`config.mk`:
```
export PLATFORM = ihp-sg13g2
export DESIGN_NAME = hazard_control_unit_flat
export DESIGN_NICKNAME = d
export VERILOG_FILES = /design/src/rtl/hazard_control_unit_if.sv /design/src/rtl/hazard_control_unit.sv /design/src/flat_wrapper.sv
export SDC_FILE = /design/constraint.sdc
export NUM_CORES = 1
export LEC_CHECK = 0
export ABC_AREA = 0
export BUFFER_PORTS_ARGS = -buffer_cell sg13g2_buf_2
export CORE_AREA = 22 22 85 88
export DETAILED_ROUTE_END_ITERATION = 7
export DIE_AREA = 0 0 107 110
export PLACE_DENSITY = 0.76
export SETUP_SLACK_MARGIN = 0.3
export SLEW_MARGIN = 20
export SYNTH_ARGS = -nofsm -noshare
export SYNTH_HDL_FRONTEND = slang
export SYNTH_SLANG_ARGS = --single-unit
```
`constraint.sdc`:
```
create_clock -name clk -period 1.6 [get_ports clk]
set_input_delay 0.08 -clock clk [delete_from_list [all_inputs] [get_ports clk]]
set_output_delay 0.08 -clock clk [all_outputs]
set_load 0.02 [all_outputs]
```
`src/rtl/hazard_control_unit_if.sv`:
```
// Pipeline <-> hazard controller bundle: hazard sense inputs
// and the PC / pipeline-register control outputs.
interface hazard_control_unit_if;
    logic [4:0] IFID_rs1;
    logic [4:0] IFID_rs2;
    logic [4:0] IDEX_rd;
    logic       IDEX_MemRead;
    logic       Branch_Taken;
    logic       Dmem_Req;
    logic       Dmem_Ready;
    logic       PC_Write;
    logic       IFID_Write;
    logic       IFID_Flush;
    logic       IDEX_Flush;
    logic       Pipe_Freeze;
    logic       Mem_Timeout;

    modport master (
        output IFID_rs1, IFID_rs2, IDEX_rd, IDEX_MemRead,
        output Branch_Taken, Dmem_Req, Dmem_Ready,
        input  PC_Write, IFID_Write, IFID_Flush, IDEX_Flush,
        input  Pipe_Freeze, Mem_Timeout
    );

    modport slave (
        input  IFID_rs1, IFID_rs2, IDEX_rd, IDEX_MemRead,
        input  Branch_Taken, Dmem_Req, Dmem_Ready,
        output PC_Write, IFID_Write, IFID_Flush, IDEX_Flush,
        output Pipe_Freeze, Mem_Timeout
    );
endinterface

```
`src/rtl/hazard_control_unit.sv`:
```
// Hazard sequencing FSM: startup bubble, load-use stall, branch flush,
// memory wait freeze and timeout halt. HAZARD_PERF_CNT_EN adds counters.
module hazard_control_unit #(
    parameter int STARTUP_CYCLES = 2,
    parameter int TIMEOUT        = 15,
    parameter int CNT_W          = 16
) (
    input  logic clk,
    input  logic rst,
    hazard_control_unit_if.slave bus
`ifdef HAZARD_PERF_CNT_EN
    ,
    output logic [CNT_W-1:0] Load_Stall_Cnt,
    output logic [CNT_W-1:0] Flush_Cnt,
    output logic [CNT_W-1:0] Wait_Cnt
`endif
);

    typedef enum logic [1:0] {
        STARTUP,
        RUN,
        MEM_WAIT,
        HALT
    } state_t;

    localparam logic [3:0] SU_INIT = 4'(STARTUP_CYCLES);
    localparam logic [7:0] TO_LAST = 8'(TIMEOUT - 1);

    state_t     state, state_next;
    logic [3:0] su_cnt, su_cnt_next;
    logic [7:0] wait_cnt, wait_cnt_next;
    logic       timeout_q, timeout_next;

    logic mem_busy;
    logic load_use;
    logic rule_busy, rule_branch, rule_lu;
    logic pc_write, ifid_write, ifid_flush, idex_flush, freeze;

    assign mem_busy = bus.Dmem_Req & ~bus.Dmem_Ready;
    assign load_use = bus.IDEX_MemRead & (bus.IDEX_rd != 5'd0) &
                      ((bus.IDEX_rd == bus.IFID_rs1) |
                       (bus.IDEX_rd == bus.IFID_rs2));

    // Next-state, counter updates and Mealy control outputs
    always_comb begin
        state_next    = state;
        su_cnt_next   = su_cnt;
        wait_cnt_next = wait_cnt;
        timeout_next  = timeout_q;
        rule_busy     = 1'b0;
        rule_branch   = 1'b0;
        rule_lu       = 1'b0;
        pc_write      = 1'b0;
        ifid_write    = 1'b0;
        ifid_flush    = 1'b0;
        idex_flush    = 1'b0;
        freeze        = 1'b0;

        if (state == RUN || state == MEM_WAIT) begin
            if (mem_busy) begin
                rule_busy = 1'b1;
                freeze    = 1'b1;
            end else if (bus.Branch_Taken) begin
                rule_branch = 1'b1;
                pc_write    = 1'b1;
                ifid_write  = 1'b1;
                ifid_flush  = 1'b1;
                idex_flush  = 1'b1;
            end else if (load_use) begin
                rule_lu    = 1'b1;
                idex_flush = 1'b1;
            end else begin
                pc_write   = 1'b1;
                ifid_write = 1'b1;
            end
        end

        unique case (state)
            STARTUP: begin
                ifid_flush = 1'b1;
                idex_flush = 1'b1;
                if (su_cnt <= 4'd1) begin
                    state_next = RUN;
                end else begin
                    su_cnt_next = su_cnt - 4'd1;
                end
            end
            RUN: begin
                if (mem_busy) begin
                    // The first busy cycle already counts toward the limit
                    if (TIMEOUT == 1) begin
                        state_next   = HALT;
                        timeout_next = 1'b1;
                    end else begin
                        state_next    = MEM_WAIT;
                        wait_cnt_next = 8'd1;
                    end
                end
            end
            MEM_WAIT: begin
                if (!mem_busy) begin
                    state_next = RUN;
                end else if (wait_cnt == TO_LAST) begin
                    state_next   = HALT;
                    timeout_next = 1'b1;
                end else begin
                    wait_cnt_next = wait_cnt + 8'd1;
                end
            end
            HALT: begin
                freeze = 1'b1;
            end
            default: begin
                state_next = STARTUP;
            end
        endcase
    end

    // State, startup/wait counters and sticky timeout flag
    always_ff @(posedge clk or posedge rst) begin
        if (rst) begin
            state     <= STARTUP;
            su_cnt    <= SU_INIT;
            wait_cnt  <= 8'd0;
            timeout_q <= 1'b0;
        end else begin
            state     <= state_next;
            su_cnt    <= su_cnt_next;
            wait_cnt  <= wait_cnt_next;
            timeout_q <= timeout_next;
        end
    end

    assign bus.PC_Write    = pc_write;
    assign bus.IFID_Write  = ifid_write;
    assign bus.IFID_Flush  = ifid_flush;
    assign bus.IDEX_Flush  = idex_flush;
    assign bus.Pipe_Freeze = freeze;
    assign bus.Mem_Timeout = timeout_q;

`ifdef HAZARD_PERF_CNT_EN
    // Saturating event counters for stall, flush and wait cycles
    always_ff @(posedge clk or posedge rst) begin
        if (rst) begin
            Load_Stall_Cnt <= '0;
            Flush_Cnt      <= '0;
            Wait_Cnt       <= '0;
        end else begin
            if (rule_lu && !(&Load_Stall_Cnt))
                Load_Stall_Cnt <= Load_Stall_Cnt + 1'b1;
            if (rule_branch && !(&Flush_Cnt))
                Flush_Cnt <= Flush_Cnt + 1'b1;
            if ((rule_busy || state == HALT) && !(&Wait_Cnt))
                Wait_Cnt <= Wait_Cnt + 1'b1;
        end
    end
`endif

endmodule

```
`src/flat_wrapper.sv`:
```
// flat-port wrapper written by rule: the top's interface ports become plain ports
module hazard_control_unit_flat 
#(
    parameter int STARTUP_CYCLES = 2,
    parameter int TIMEOUT        = 15,
    parameter int CNT_W          = 16
)
  (clk, rst, bus_IFID_rs1, bus_IFID_rs2, bus_IDEX_rd, bus_IDEX_MemRead, bus_Branch_Taken, bus_Dmem_Req, bus_Dmem_Ready, bus_PC_Write, bus_IFID_Write, bus_IFID_Flush, bus_IDEX_Flush, bus_Pipe_Freeze, bus_Mem_Timeout);
  hazard_control_unit_if bus_i ();
  input  logic clk;
  input  logic rst;
  input wire logic [$bits(bus_i.IFID_rs1)-1:0] bus_IFID_rs1;
  input wire logic [$bits(bus_i.IFID_rs2)-1:0] bus_IFID_rs2;
  input wire logic [$bits(bus_i.IDEX_rd)-1:0] bus_IDEX_rd;
  input wire logic [$bits(bus_i.IDEX_MemRead)-1:0] bus_IDEX_MemRead;
  input wire logic [$bits(bus_i.Branch_Taken)-1:0] bus_Branch_Taken;
  input wire logic [$bits(bus_i.Dmem_Req)-1:0] bus_Dmem_Req;
  input wire logic [$bits(bus_i.Dmem_Ready)-1:0] bus_Dmem_Ready;
  output wire logic [$bits(bus_i.PC_Write)-1:0] bus_PC_Write;
  output wire logic [$bits(bus_i.IFID_Write)-1:0] bus_IFID_Write;
  output wire logic [$bits(bus_i.IFID_Flush)-1:0] bus_IFID_Flush;
  output wire logic [$bits(bus_i.IDEX_Flush)-1:0] bus_IDEX_Flush;
  output wire logic [$bits(bus_i.Pipe_Freeze)-1:0] bus_Pipe_Freeze;
  output wire logic [$bits(bus_i.Mem_Timeout)-1:0] bus_Mem_Timeout;
  assign bus_i.IFID_rs1 = bus_IFID_rs1;
  assign bus_i.IFID_rs2 = bus_IFID_rs2;
  assign bus_i.IDEX_rd = bus_IDEX_rd;
  assign bus_i.IDEX_MemRead = bus_IDEX_MemRead;
  assign bus_i.Branch_Taken = bus_Branch_Taken;
  assign bus_i.Dmem_Req = bus_Dmem_Req;
  assign bus_i.Dmem_Ready = bus_Dmem_Ready;
  assign bus_PC_Write = bus_i.PC_Write;
  assign bus_IFID_Write = bus_i.IFID_Write;
  assign bus_IFID_Flush = bus_i.IFID_Flush;
  assign bus_IDEX_Flush = bus_i.IDEX_Flush;
  assign bus_Pipe_Freeze = bus_i.Pipe_Freeze;
  assign bus_Mem_Timeout = bus_i.Mem_Timeout;
  hazard_control_unit #(.STARTUP_CYCLES(STARTUP_CYCLES), .TIMEOUT(TIMEOUT), .CNT_W(CNT_W)) u_core (.clk(clk), .rst(rst), .bus(bus_i));
endmodule
```
==> metrics, run 1 <==
status=completed; yosys warns=1; mux contribution to synthesized area=0.0108; largest net degree at the start of global routing=9; Final Slew Violations=0; Die H=approximately 110 um; Ant. Diodes=0; Syn Inst Count=~110; crit-path max cell delay=250 ps; data required time of the worst path=about 1700 ps; hold buffers post-CTS=0; Clock transition at path regs=approximately 60 ps; period utilization=0.698; Metal3 wire length=roughly 1600 um; Leakage=roughly 130 nW; DRT Metal2 WL=1530 um; Row Count=17; # port buffers=26; deepest clock path buffer count=2; DRC viols=0; worst skew pair latency=190 ps; GPL Wtd Cong=about 0.52; crit path buf inv count=0; RSZ-0062 raised after global routing=no; max-fanout violation count=0; fraction of layout cells with a size suffix above 1=0.245; main combinational cell family by area after synthesis=simple AND/OR/NAND/NOR gates; Max Cap Viol=0; Clock Sinks=15; Hold Path Class=in -> reg; compound-gate portion of the synthesized area=0.0968; post-CTS setup buffers=0; CTS tree=built; Root Buffer Master=buf_2; drt wl/cell=around 23 um; setup TNS=0 ps; synth unique cells=26; syn avg cell area=15.8 um2; Netlist Area Pre-Place=1690 um2; Metal4 wire len=about 25 um; Final Instance Area=between 1500 and 2000 um2; Synth Net Count=128; P_sw=between 0.2 and 0.3 mW; Routed Antenna Nets=0; Setup Crit Path Kind=reg -> reg; Slowest cell on crit path=dfrbpq_1; CP cell instances=nand3b_1, nor4_2, nand4_1, xor2_1, nor2_2; via count=approximately 810; Arrival @ worst endpoint=roughly 1200 ps; Highest Clock Rate=between 800 and 900 MHz; tapcells inserted=0; core area=between 4000 and 5000 um2; critical-path maximum fanout=6; Num CTS Buffers=5; Area Growth Syn to Fin=15.9%; Detail Placement HPWL=2700 um; switching share of power=0.257; Seq/Total Area, Yosys=0.435; maximum vdd drop=0.00631 V; H-tree levels=2; first-pass GRT wire length=~4800 um; GRT Total Usage=0.0382; post-synthesis xor/xnor area fraction=0.163; crit end category=flip-flop; sequential share of power=0.620; clock share of power=0.141; setup violators final=0; DRT iter0 DRCs=35; Cell Area, Placed=1910 um2; overall die area=between 10000 and 15000 um2; Synth Flop Type=dfrbpq_1; final WL=3200 um; Power Dens Cells=around 540 nW/um2; Pint=0.780 mW; fin nets=between 150 and 200; Via density=about 5.8; Starting Density=0.418; Top Ports=27; Startpoint Class=flip-flop; CTS resizes=0; Logic pwr share=0.239; DR pass1 iterations=3; clk_skew=10.5 ps; Top delay family on crit path=simple AND/OR/NAND/NOR gates; register bit count reported by yosys=15; relative slew slack=0.897; Simple-Gate Fraction of Synth Area=0.244; GRT overflow=0; initial antenna violation count=0; vias in the first global route=841; worst slew pin tran=258 ps; post-route minimum period=~1100 ps; Fin. Hold Viols=0; Die Wd=107 um
## cell type report
cell class              instances  area (um2)
repair buffers                 29         258
flip-flops and latches         15         735
fillers                       260        2080
multi-input cells              81         869
inverters                       8        43.5
clock buffers                   5        45.4
clock inverters                 1        5.44
## logic make-up after synthesis
logic type,after synthesis
simple gates,44
xor+xnor,19
buf+inv,11
compound gates,17
flops,15
mux,1
## layout by cell type, fill, tap and decap left out, types with 6 or more instances in the layout
| cell type | instances |
|---|---|
| nor3_1 | 6 |
| nand2_1 | 11 |
| inv_1 | 9 |
| nor2_1 | 8 |
| xor2_1 | 11 |
| dfrbpq_1 | 15 |
| o21ai_1 | 8 |
| xnor2_1 | 8 |
| a21oi_1 | 6 |
| buf_2 | 31 |
## per-stage QoR
| step | utilization | cells | power [mW] | hold WS, ps | worst slack (ps) |
|---|---|---|---|---|---|
| final | 0.484 | 139 | 1.05 | 207 | 483 |
| after global routing | 0.484 | 139 | 1.10 | 220 | 429 |
| after CTS | 0.484 | 139 | 1.06 | 203 | 502 |
| after detailed placement | 0.471 | 133 | 0.910 | 269 | 535 |
| after global placement | 0.471 | 133 | 0.901 | 272 | 595 |
| after floorplan | - | 107 | 0.839 | 256 | 634 |
## power by group through the flow
| stage | registers (mW) | logic [mW] | clock network [mW] |
|---|---|---|---|
| floorplan | 0.645 | 0.194 | 0 |
| global placement | 0.654 | 0.247 | 0 |
| detailed placement | 0.658 | 0.252 | 0 |
| CTS | 0.651 | 0.255 | 0.151 |
| global route | 0.658 | 0.277 | 0.165 |
| finish | 0.651 | 0.252 | 0.148 |
## routing by layer
layer   global-route usage  vias up  part of all wire
Metal4                   0        0            0.0078
Metal3              0.0650        6              0.51
Metal1                   -      434                 -
Metal5                   0        -                 0
Metal2              0.0903      368              0.48
## cell usage after synthesis, types with 2 or more instances
cell / number / area (um2)
nand2_1: 11 / 79.8
o21ai_1: 8 / 72.6
xor2_1: 11 / 160
nor3_1: 6 / 54.4
dfrbpq_1: 15 / 735
or4_1: 2 / 29.0
inv_1: 8 / 43.5
nand4_1: 3 / 32.7
nand2b_1: 2 / 18.1
nand3_1: 3 / 27.2
nor2_1: 8 / 58.1
a21o_1: 2 / 25.4
xnor2_1: 8 / 116
nand3b_1: 3 / 38.1
a21oi_1: 6 / 54.4
## registers in the layout, indices dropped and copies added, names as in the netlist
register                flops
u_core.bus.Mem_Timeout      1
u_core.state                2
u_core.su_cnt               4
u_core.wait_cnt             8
## path summary, 6_finish.rpt
check	from	endpoint	slack, ps	depth (start not counted)
setup / recovery	u_core.wait_cnt[0]	u_core.wait_cnt[7]	480	5
max in group asynchronous	rst	u_core.wait_cnt[1]	1050	3
min in group asynchronous	rst	u_core.bus.Mem_Timeout	260	2
hold / removal	bus_Dmem_Ready	u_core.state[1]	210	4
hold reg to reg	u_core.su_cnt[0]	u_core.su_cnt[0]	290	1
setup reg to reg	u_core.wait_cnt[0]	u_core.wait_cnt[7]	480	5
## tightest hold or removal path, stage by stage
cell	delay [ps]
buf_2	70
nor2b_2	60
nand2_1	100
nand2_1	60
Power figures use the tool's default switching activity.
==> run 2, diff against run 1 <==
--- a/config.mk
+++ b/config.mk
@@ -10,7 +10,7 @@
 export CORE_AREA = 22 22 85 88
 export DETAILED_ROUTE_END_ITERATION = 7
 export DIE_AREA = 0 0 107 110
-export PLACE_DENSITY = 0.76
+export PLACE_DENSITY = 0.79
 export SETUP_SLACK_MARGIN = 0.3
 export SLEW_MARGIN = 20
 export SYNTH_ARGS = -nofsm -noshare
==> constraint.sdc (replaced) <==
create_clock -name clk -period 1 [get_ports clk]
set_input_delay 0.05 -clock clk [delete_from_list [all_inputs] [get_ports clk]]
set_output_delay 0.05 -clock clk [all_outputs]
set_load 0.02 [all_outputs]
==> run 2 against run 1 <==
  * Die area unchanged
  * Largest cell class unchanged
  * Critical path depth up 1
  * First-iteration DRC count up 120%
  * Fmax up 11%
  * Power up 110%
  * The run now ends with negative setup slack unresolved
  * Core utilization up 14 points
  * Global-route usage up 0.96 points
  * Clock skew down 3.2 ps
==> metrics, run 2 (same netlist as run 1, synthesis figures left out) <==
worst slew pin tran=~210 ps; fillers=between 150 and 200; commonest non-fill, non-tap cell in the layout=buf_2; status=finished, violations left; Die H=between 100 and 150 um; clk_skew=7.28 ps; DRT iter0 DRCs=between 70 and 80; Highest Clock Rate=roughly 990 MHz; Slowest cell on crit path=dfrbpq_2; Row Count=17; H-tree levels=2; crit-path max cell delay=between 200 and 250 ps; Clock Sinks=15; Reg area=744 um2; Leakage=117 nW; deepest clock path buffer count=2; GPL Wtd Cong=~0.47; maximum vdd drop=approximately 0.0052 V; post-route minimum period=~1000 ps; Root Buffer Master=buf_2; worst skew pair latency=approximately 190 ps; CTS tree=built; power consumption=2.19 mW; final WL=about 4300 um; via count=a little under 1k; critical-path maximum fanout=3; commonest cells after routing, fill and taps aside=buf_2, xor2_1, buf_1; first-pass GRT wire length=~6000 um; Startpoint Class=flip-flop; Top delay family on crit path=simple AND/OR/NAND/NOR gates; Routed Antenna Nets=0; RSZ-0062 raised after global routing=yes; footprint of the multi-input gates=940 um2; Power Dens Cells=around 860 nW/um2; relative slew slack=0.918; Num CTS Buffers=5; Setup Crit Path Kind=reg -> reg; Area Growth Syn to Fin=50.5%; Hold Path Class=in -> reg; violated checks=negative setup slack; Fin. Hold Viols=0; vias in the first global route=~950; Clock transition at path regs=approximately 50 ps; largest net degree at the start of global routing=9; overall die area=between 10000 and 15000 um2; Arrival @ worst endpoint=1080 ps; largest registers=u_core.wait_cnt x8, u_core.su_cnt x4, u_core.state x2; # port buffers=26; Largest register FFs=8; DR pass1 iterations=4; Via density=roughly 6.0; fraction of layout cells with a size suffix above 1=0.426; period utilization=1.01; Detail Placement HPWL=between 2000 and 3000 um; tapcells inserted=0; core area=4040 um2; register with the most flip-flops=u_core.wait_cnt; hold buffers post-CTS=0; Cell Area, Placed=approximately 2000 um2; fin cells=~160; data required time of the worst path=1070 ps; initial antenna violation count=0; cell count after placement=roughly 140; Final Instance Area=about 2500 um2; GRT overflow=0; DRC viols=0; GRT Total Usage=0.0478; Final Slew Violations=0; drt wl/cell=~26 um; Max Cap Viol=0; Ant. Diodes=0; crit path buf inv count=1; CP cell instances=xnor2_1, nor4_2, buf_2, nand2_2, xor2_1, nor2_1; max-fanout violation count=0; fin nets=~180; Starting Density=0.418; Setup WS post-layout=-6.02 ps; crit end category=flip-flop; Top Ports=27; Die Wd=107 um; setup violators final=1
## run 2: timing repair
action | in CTS | in global routing
gates resized for setup | 22 | 20
endpoints found under the hold margin | 0 | 0
setup buffers | 7 | 4
pin swaps | 14 | 12
endpoints found under the setup margin | 20 | 20
## run 2: stage by stage
step           TNS (ps)  utilization  setup WS (ps)  hold slack, ps
2_1_floorplan         0            -           91.1             215
3_3_place_gp          0        0.501           8.08             280
3_5_place_dp       -362        0.501          -73.0             287
4_1_cts               0        0.569           50.6             163
5_1_grt            -233        0.629          -51.6             208
6_report          -6.02        0.629          -6.02             210
## run 2: layer usage
layer	wire length, um	up-vias	GRT usage	share of wire
Metal5	0	-	0	0
Metal4	274	0	0.00163	0.064
Metal3	1570	32	0.0605	0.37
Metal2	2430	457	0.138	0.57
Metal1	-	479	-	-
## run 2: final timing paths
check / from / endpoint / slack (ps) / cells after the start
max: u_core.state[0] / u_core.wait_cnt[5] / -6 / 6
min: bus_Dmem_Ready / u_core.state[1] / 210 / 4
max reg2reg: u_core.state[0] / u_core.wait_cnt[5] / -6 / 6
min reg2reg: u_core.bus.Mem_Timeout / u_core.bus.Mem_Timeout / 300 / 1
max in group asynchronous: rst / u_core.wait_cnt[1] / 580 / 3
min in group asynchronous: rst / u_core.bus.Mem_Timeout / 240 / 2
## run 2: power breakdown
| group | total [mW] | internal, mW | switching, mW |
|---|---|---|---|
| clock | 0.265 | 0.124 | 0.141 |
| combinational | 0.876 | 0.503 | 0.373 |
| sequential | 1.05 | 0.980 | 0.0723 |
## run 2: layout make-up
type	count	share of cell area
clock buffer	7	0.0236
clock inverter	1	0.00214
inverter	8	0.0229
multi-input combinational	81	0.370
sequential	15	0.293
timing repair buffer	50	0.289
## run 2: worst min-delay path: cells and delay by family
| kind | cells | cell delay [ps] |
|---|---|---|
| buffers and inverters | 1 | 70 |
| AND/OR/NAND/NOR | 3 | 230 |
==> run 3, diff against run 2 <==
--- a/config.mk
+++ b/config.mk
@@ -11,7 +11,7 @@
 export DETAILED_ROUTE_END_ITERATION = 7
 export DIE_AREA = 0 0 107 110
 export PLACE_DENSITY = 0.79
-export SETUP_SLACK_MARGIN = 0.3
+export SETUP_SLACK_MARGIN = 0.15
 export SLEW_MARGIN = 20
 export SYNTH_ARGS = -nofsm -noshare
 export SYNTH_HDL_FRONTEND = slang
==> run 3 against run 2 <==
  * The run now ends clean
  * Clock-buffer cell count decreased by 1
  * Sequential share of layout area increased by 2.1 points
  * Core utilization decreased by 4.4 points
  * Wire length decreased by 10%
  * Global-route usage decreased by 0.22 points
  * Hold slack got worse by 10 ps
  * Fmax increased by 3.7%
  * Largest cell class unchanged
==> metrics, run 3 (same netlist as run 1, synthesis figures left out) <==
status=completed; register with the most flip-flops=u_core.wait_cnt; Hold Path Class=in -> reg; Worst R2R Setup Slack=roughly 30 ps; fin cells=163; # port buffers=26; fillers=208; Area Growth Syn to Fin=39.9%; Num CTS Buffers=5; Power Dens Cells=about 860 nW/um2; via count=between 900 and 1k; hold depth=4; crit end category=flip-flop; Largest register FFs=8; final WL=between 3000 and 4000 um; period utilization=0.970; Highest Clock Rate=between 1000 and 1500 MHz; fin nets=roughly 180; CP cell instances=xnor2_1, nor4_2, nand4_1, xor2_1, nor2_2; Clock transition at path regs=roughly 50 ps; crit-path max cell delay=approximately 210 ps; DRT iter0 DRCs=between 100 and 150; GPL Wtd Cong=0.531; Setup Crit Path Kind=reg -> reg; tapcells inserted=0; H-tree levels=2; Worst R2R End=u_core.wait_cnt[7]; Routed Antenna Nets=0; Via density=between 5 and 6; clk_skew=slightly below 9 ps; commonest non-fill, non-tap cell in the layout=buf_2; Die H=110 um; Root Buffer Master=buf_2; data required time of the worst path=1070 ps; drt wl/cell=23.6 um; initial antenna violation count=0; Starting Density=0.418; Metal3 wire length=roughly 1800 um; Max Cap Viol=0; largest registers=u_core.wait_cnt x8, u_core.su_cnt x4, u_core.state x2; DRC viols=0; Metal4 wire len=approximately 44 um; Top Ports=27; Reg area=approximately 740 um2; overall die area=roughly 12000 um2; Min-Delay Startpoint=bus_Dmem_Ready; hold buffers post-CTS=0; Arrival @ worst endpoint=about 1000 ps; Final Slew Violations=0; Leakage=between 100 and 150 nW; Die Wd=about 110 um; worst skew pair latency=approximately 180 ps; post-route minimum period=between 900 and 1000 ps; max-fanout violation count=0; deepest clock path buffer count=2; worst slew pin tran=between 200 and 250 ps; Worst R2R Start=u_core.state[1]; Ant. Diodes=0; DR pass1 iterations=4; largest net degree at the start of global routing=9; Reg2Reg Depth=5; GRT Total Usage=0.0456; Setup WS post-layout=around 30 ps; Row Count=17; first-pass GRT wire length=5740 um; commonest cells after routing, fill and taps aside=buf_2, buf_1, dfrbpq_1; core area=approximately 4000 um2; setup violators final=0; RSZ-0062 raised after global routing=yes; CTS tree=built; vias in the first global route=roughly 900; Slowest cell on crit path=dfrbpq_2; hold path endpoint=u_core.wait_cnt[1]; footprint of the multi-input gates=around 920 um2; Startpoint Class=flip-flop; cell count after placement=140; maximum vdd drop=between 0.005 and 0.006 V; dpl ws=just over 20 ps; GRT overflow=0; DRT Metal2 WL=between 2000 and 2500 um; Fin. Hold Viols=0; critical-path maximum fanout=4; Clock Sinks=15; fraction of layout cells with a size suffix above 1=0.350; relative slew slack=0.911; Detail Placement HPWL=around 3000 um
## run 3: cell types whose count changed in the layout (fill, tap and decap cells not counted), sizes merged
cell | previous run | this run
buf | 57 | 58
## run 3: metal layers
layer | GRT usage | up-vias | share of wire
Metal3 | 0.0726 | 10 | 0.46
Metal2 | 0.114 | 414 | 0.53
Metal5 | 0 | - | 0
Metal4 | 0 | 0 | 0.011
Metal1 | - | 481 | -
## run 3: timing repair
item	in CTS	in global routing
setup endpoints to repair	17	18
setup buffers	9	7
pin swaps	9	8
resized for setup	13	16
hold endpoints to repair	0	0
## run 3: worst max-delay path by stage
stage	to	depth (start not counted)	slack, ps	start
2_1_floorplan	u_core.wait_cnt[7]	5	90	u_core.state[0]
3_3_place_gp	u_core.wait_cnt[0]	5	60	u_core.wait_cnt[7]
3_5_place_dp	u_core.wait_cnt[0]	5	20	u_core.wait_cnt[6]
4_1_cts	u_core.wait_cnt[6]	5	40	u_core.wait_cnt[0]
5_1_grt	u_core.wait_cnt[7]	5	-60	u_core.wait_cnt[0]
6_report	u_core.wait_cnt[7]	5	30	u_core.state[1]
## run 3: final cells by class
cell class | count | area share
multi-input cells | 81 | 0.389
clock buffers | 6 | 0.0223
repair buffers | 52 | 0.253
clock inverters | 1 | 0.00231
inverters | 8 | 0.0200
flip-flops and latches | 15 | 0.314
## run 3: critical path, delay by kind of cell (launching register included)
kind | cells | cell delay (ps)
XOR/XNOR | 2 | 270
flip-flops | 1 | 210
AND/OR/NAND/NOR | 3 | 370
## run 3: report_power, final
part	internal (mW)	switching (mW)
combinational	0.405	0.319
clock	0.113	0.139
sequential	0.977	0.0734
## run 3: per-stage QoR
step	hold WS, ps	instance area [um2]	total power [mW]	setup TNS (ps)	util
2_1_floorplan	246	1690	1.35	0	-
5_1_grt	193	2360	2.12	-202	0.584
3_5_place_dp	279	1970	1.49	0	0.487
3_3_place_gp	274	1970	1.47	0	0.487
4_1_cts	197	2170	1.87	0	0.537
6_report	199	2360	2.03	0	0.584
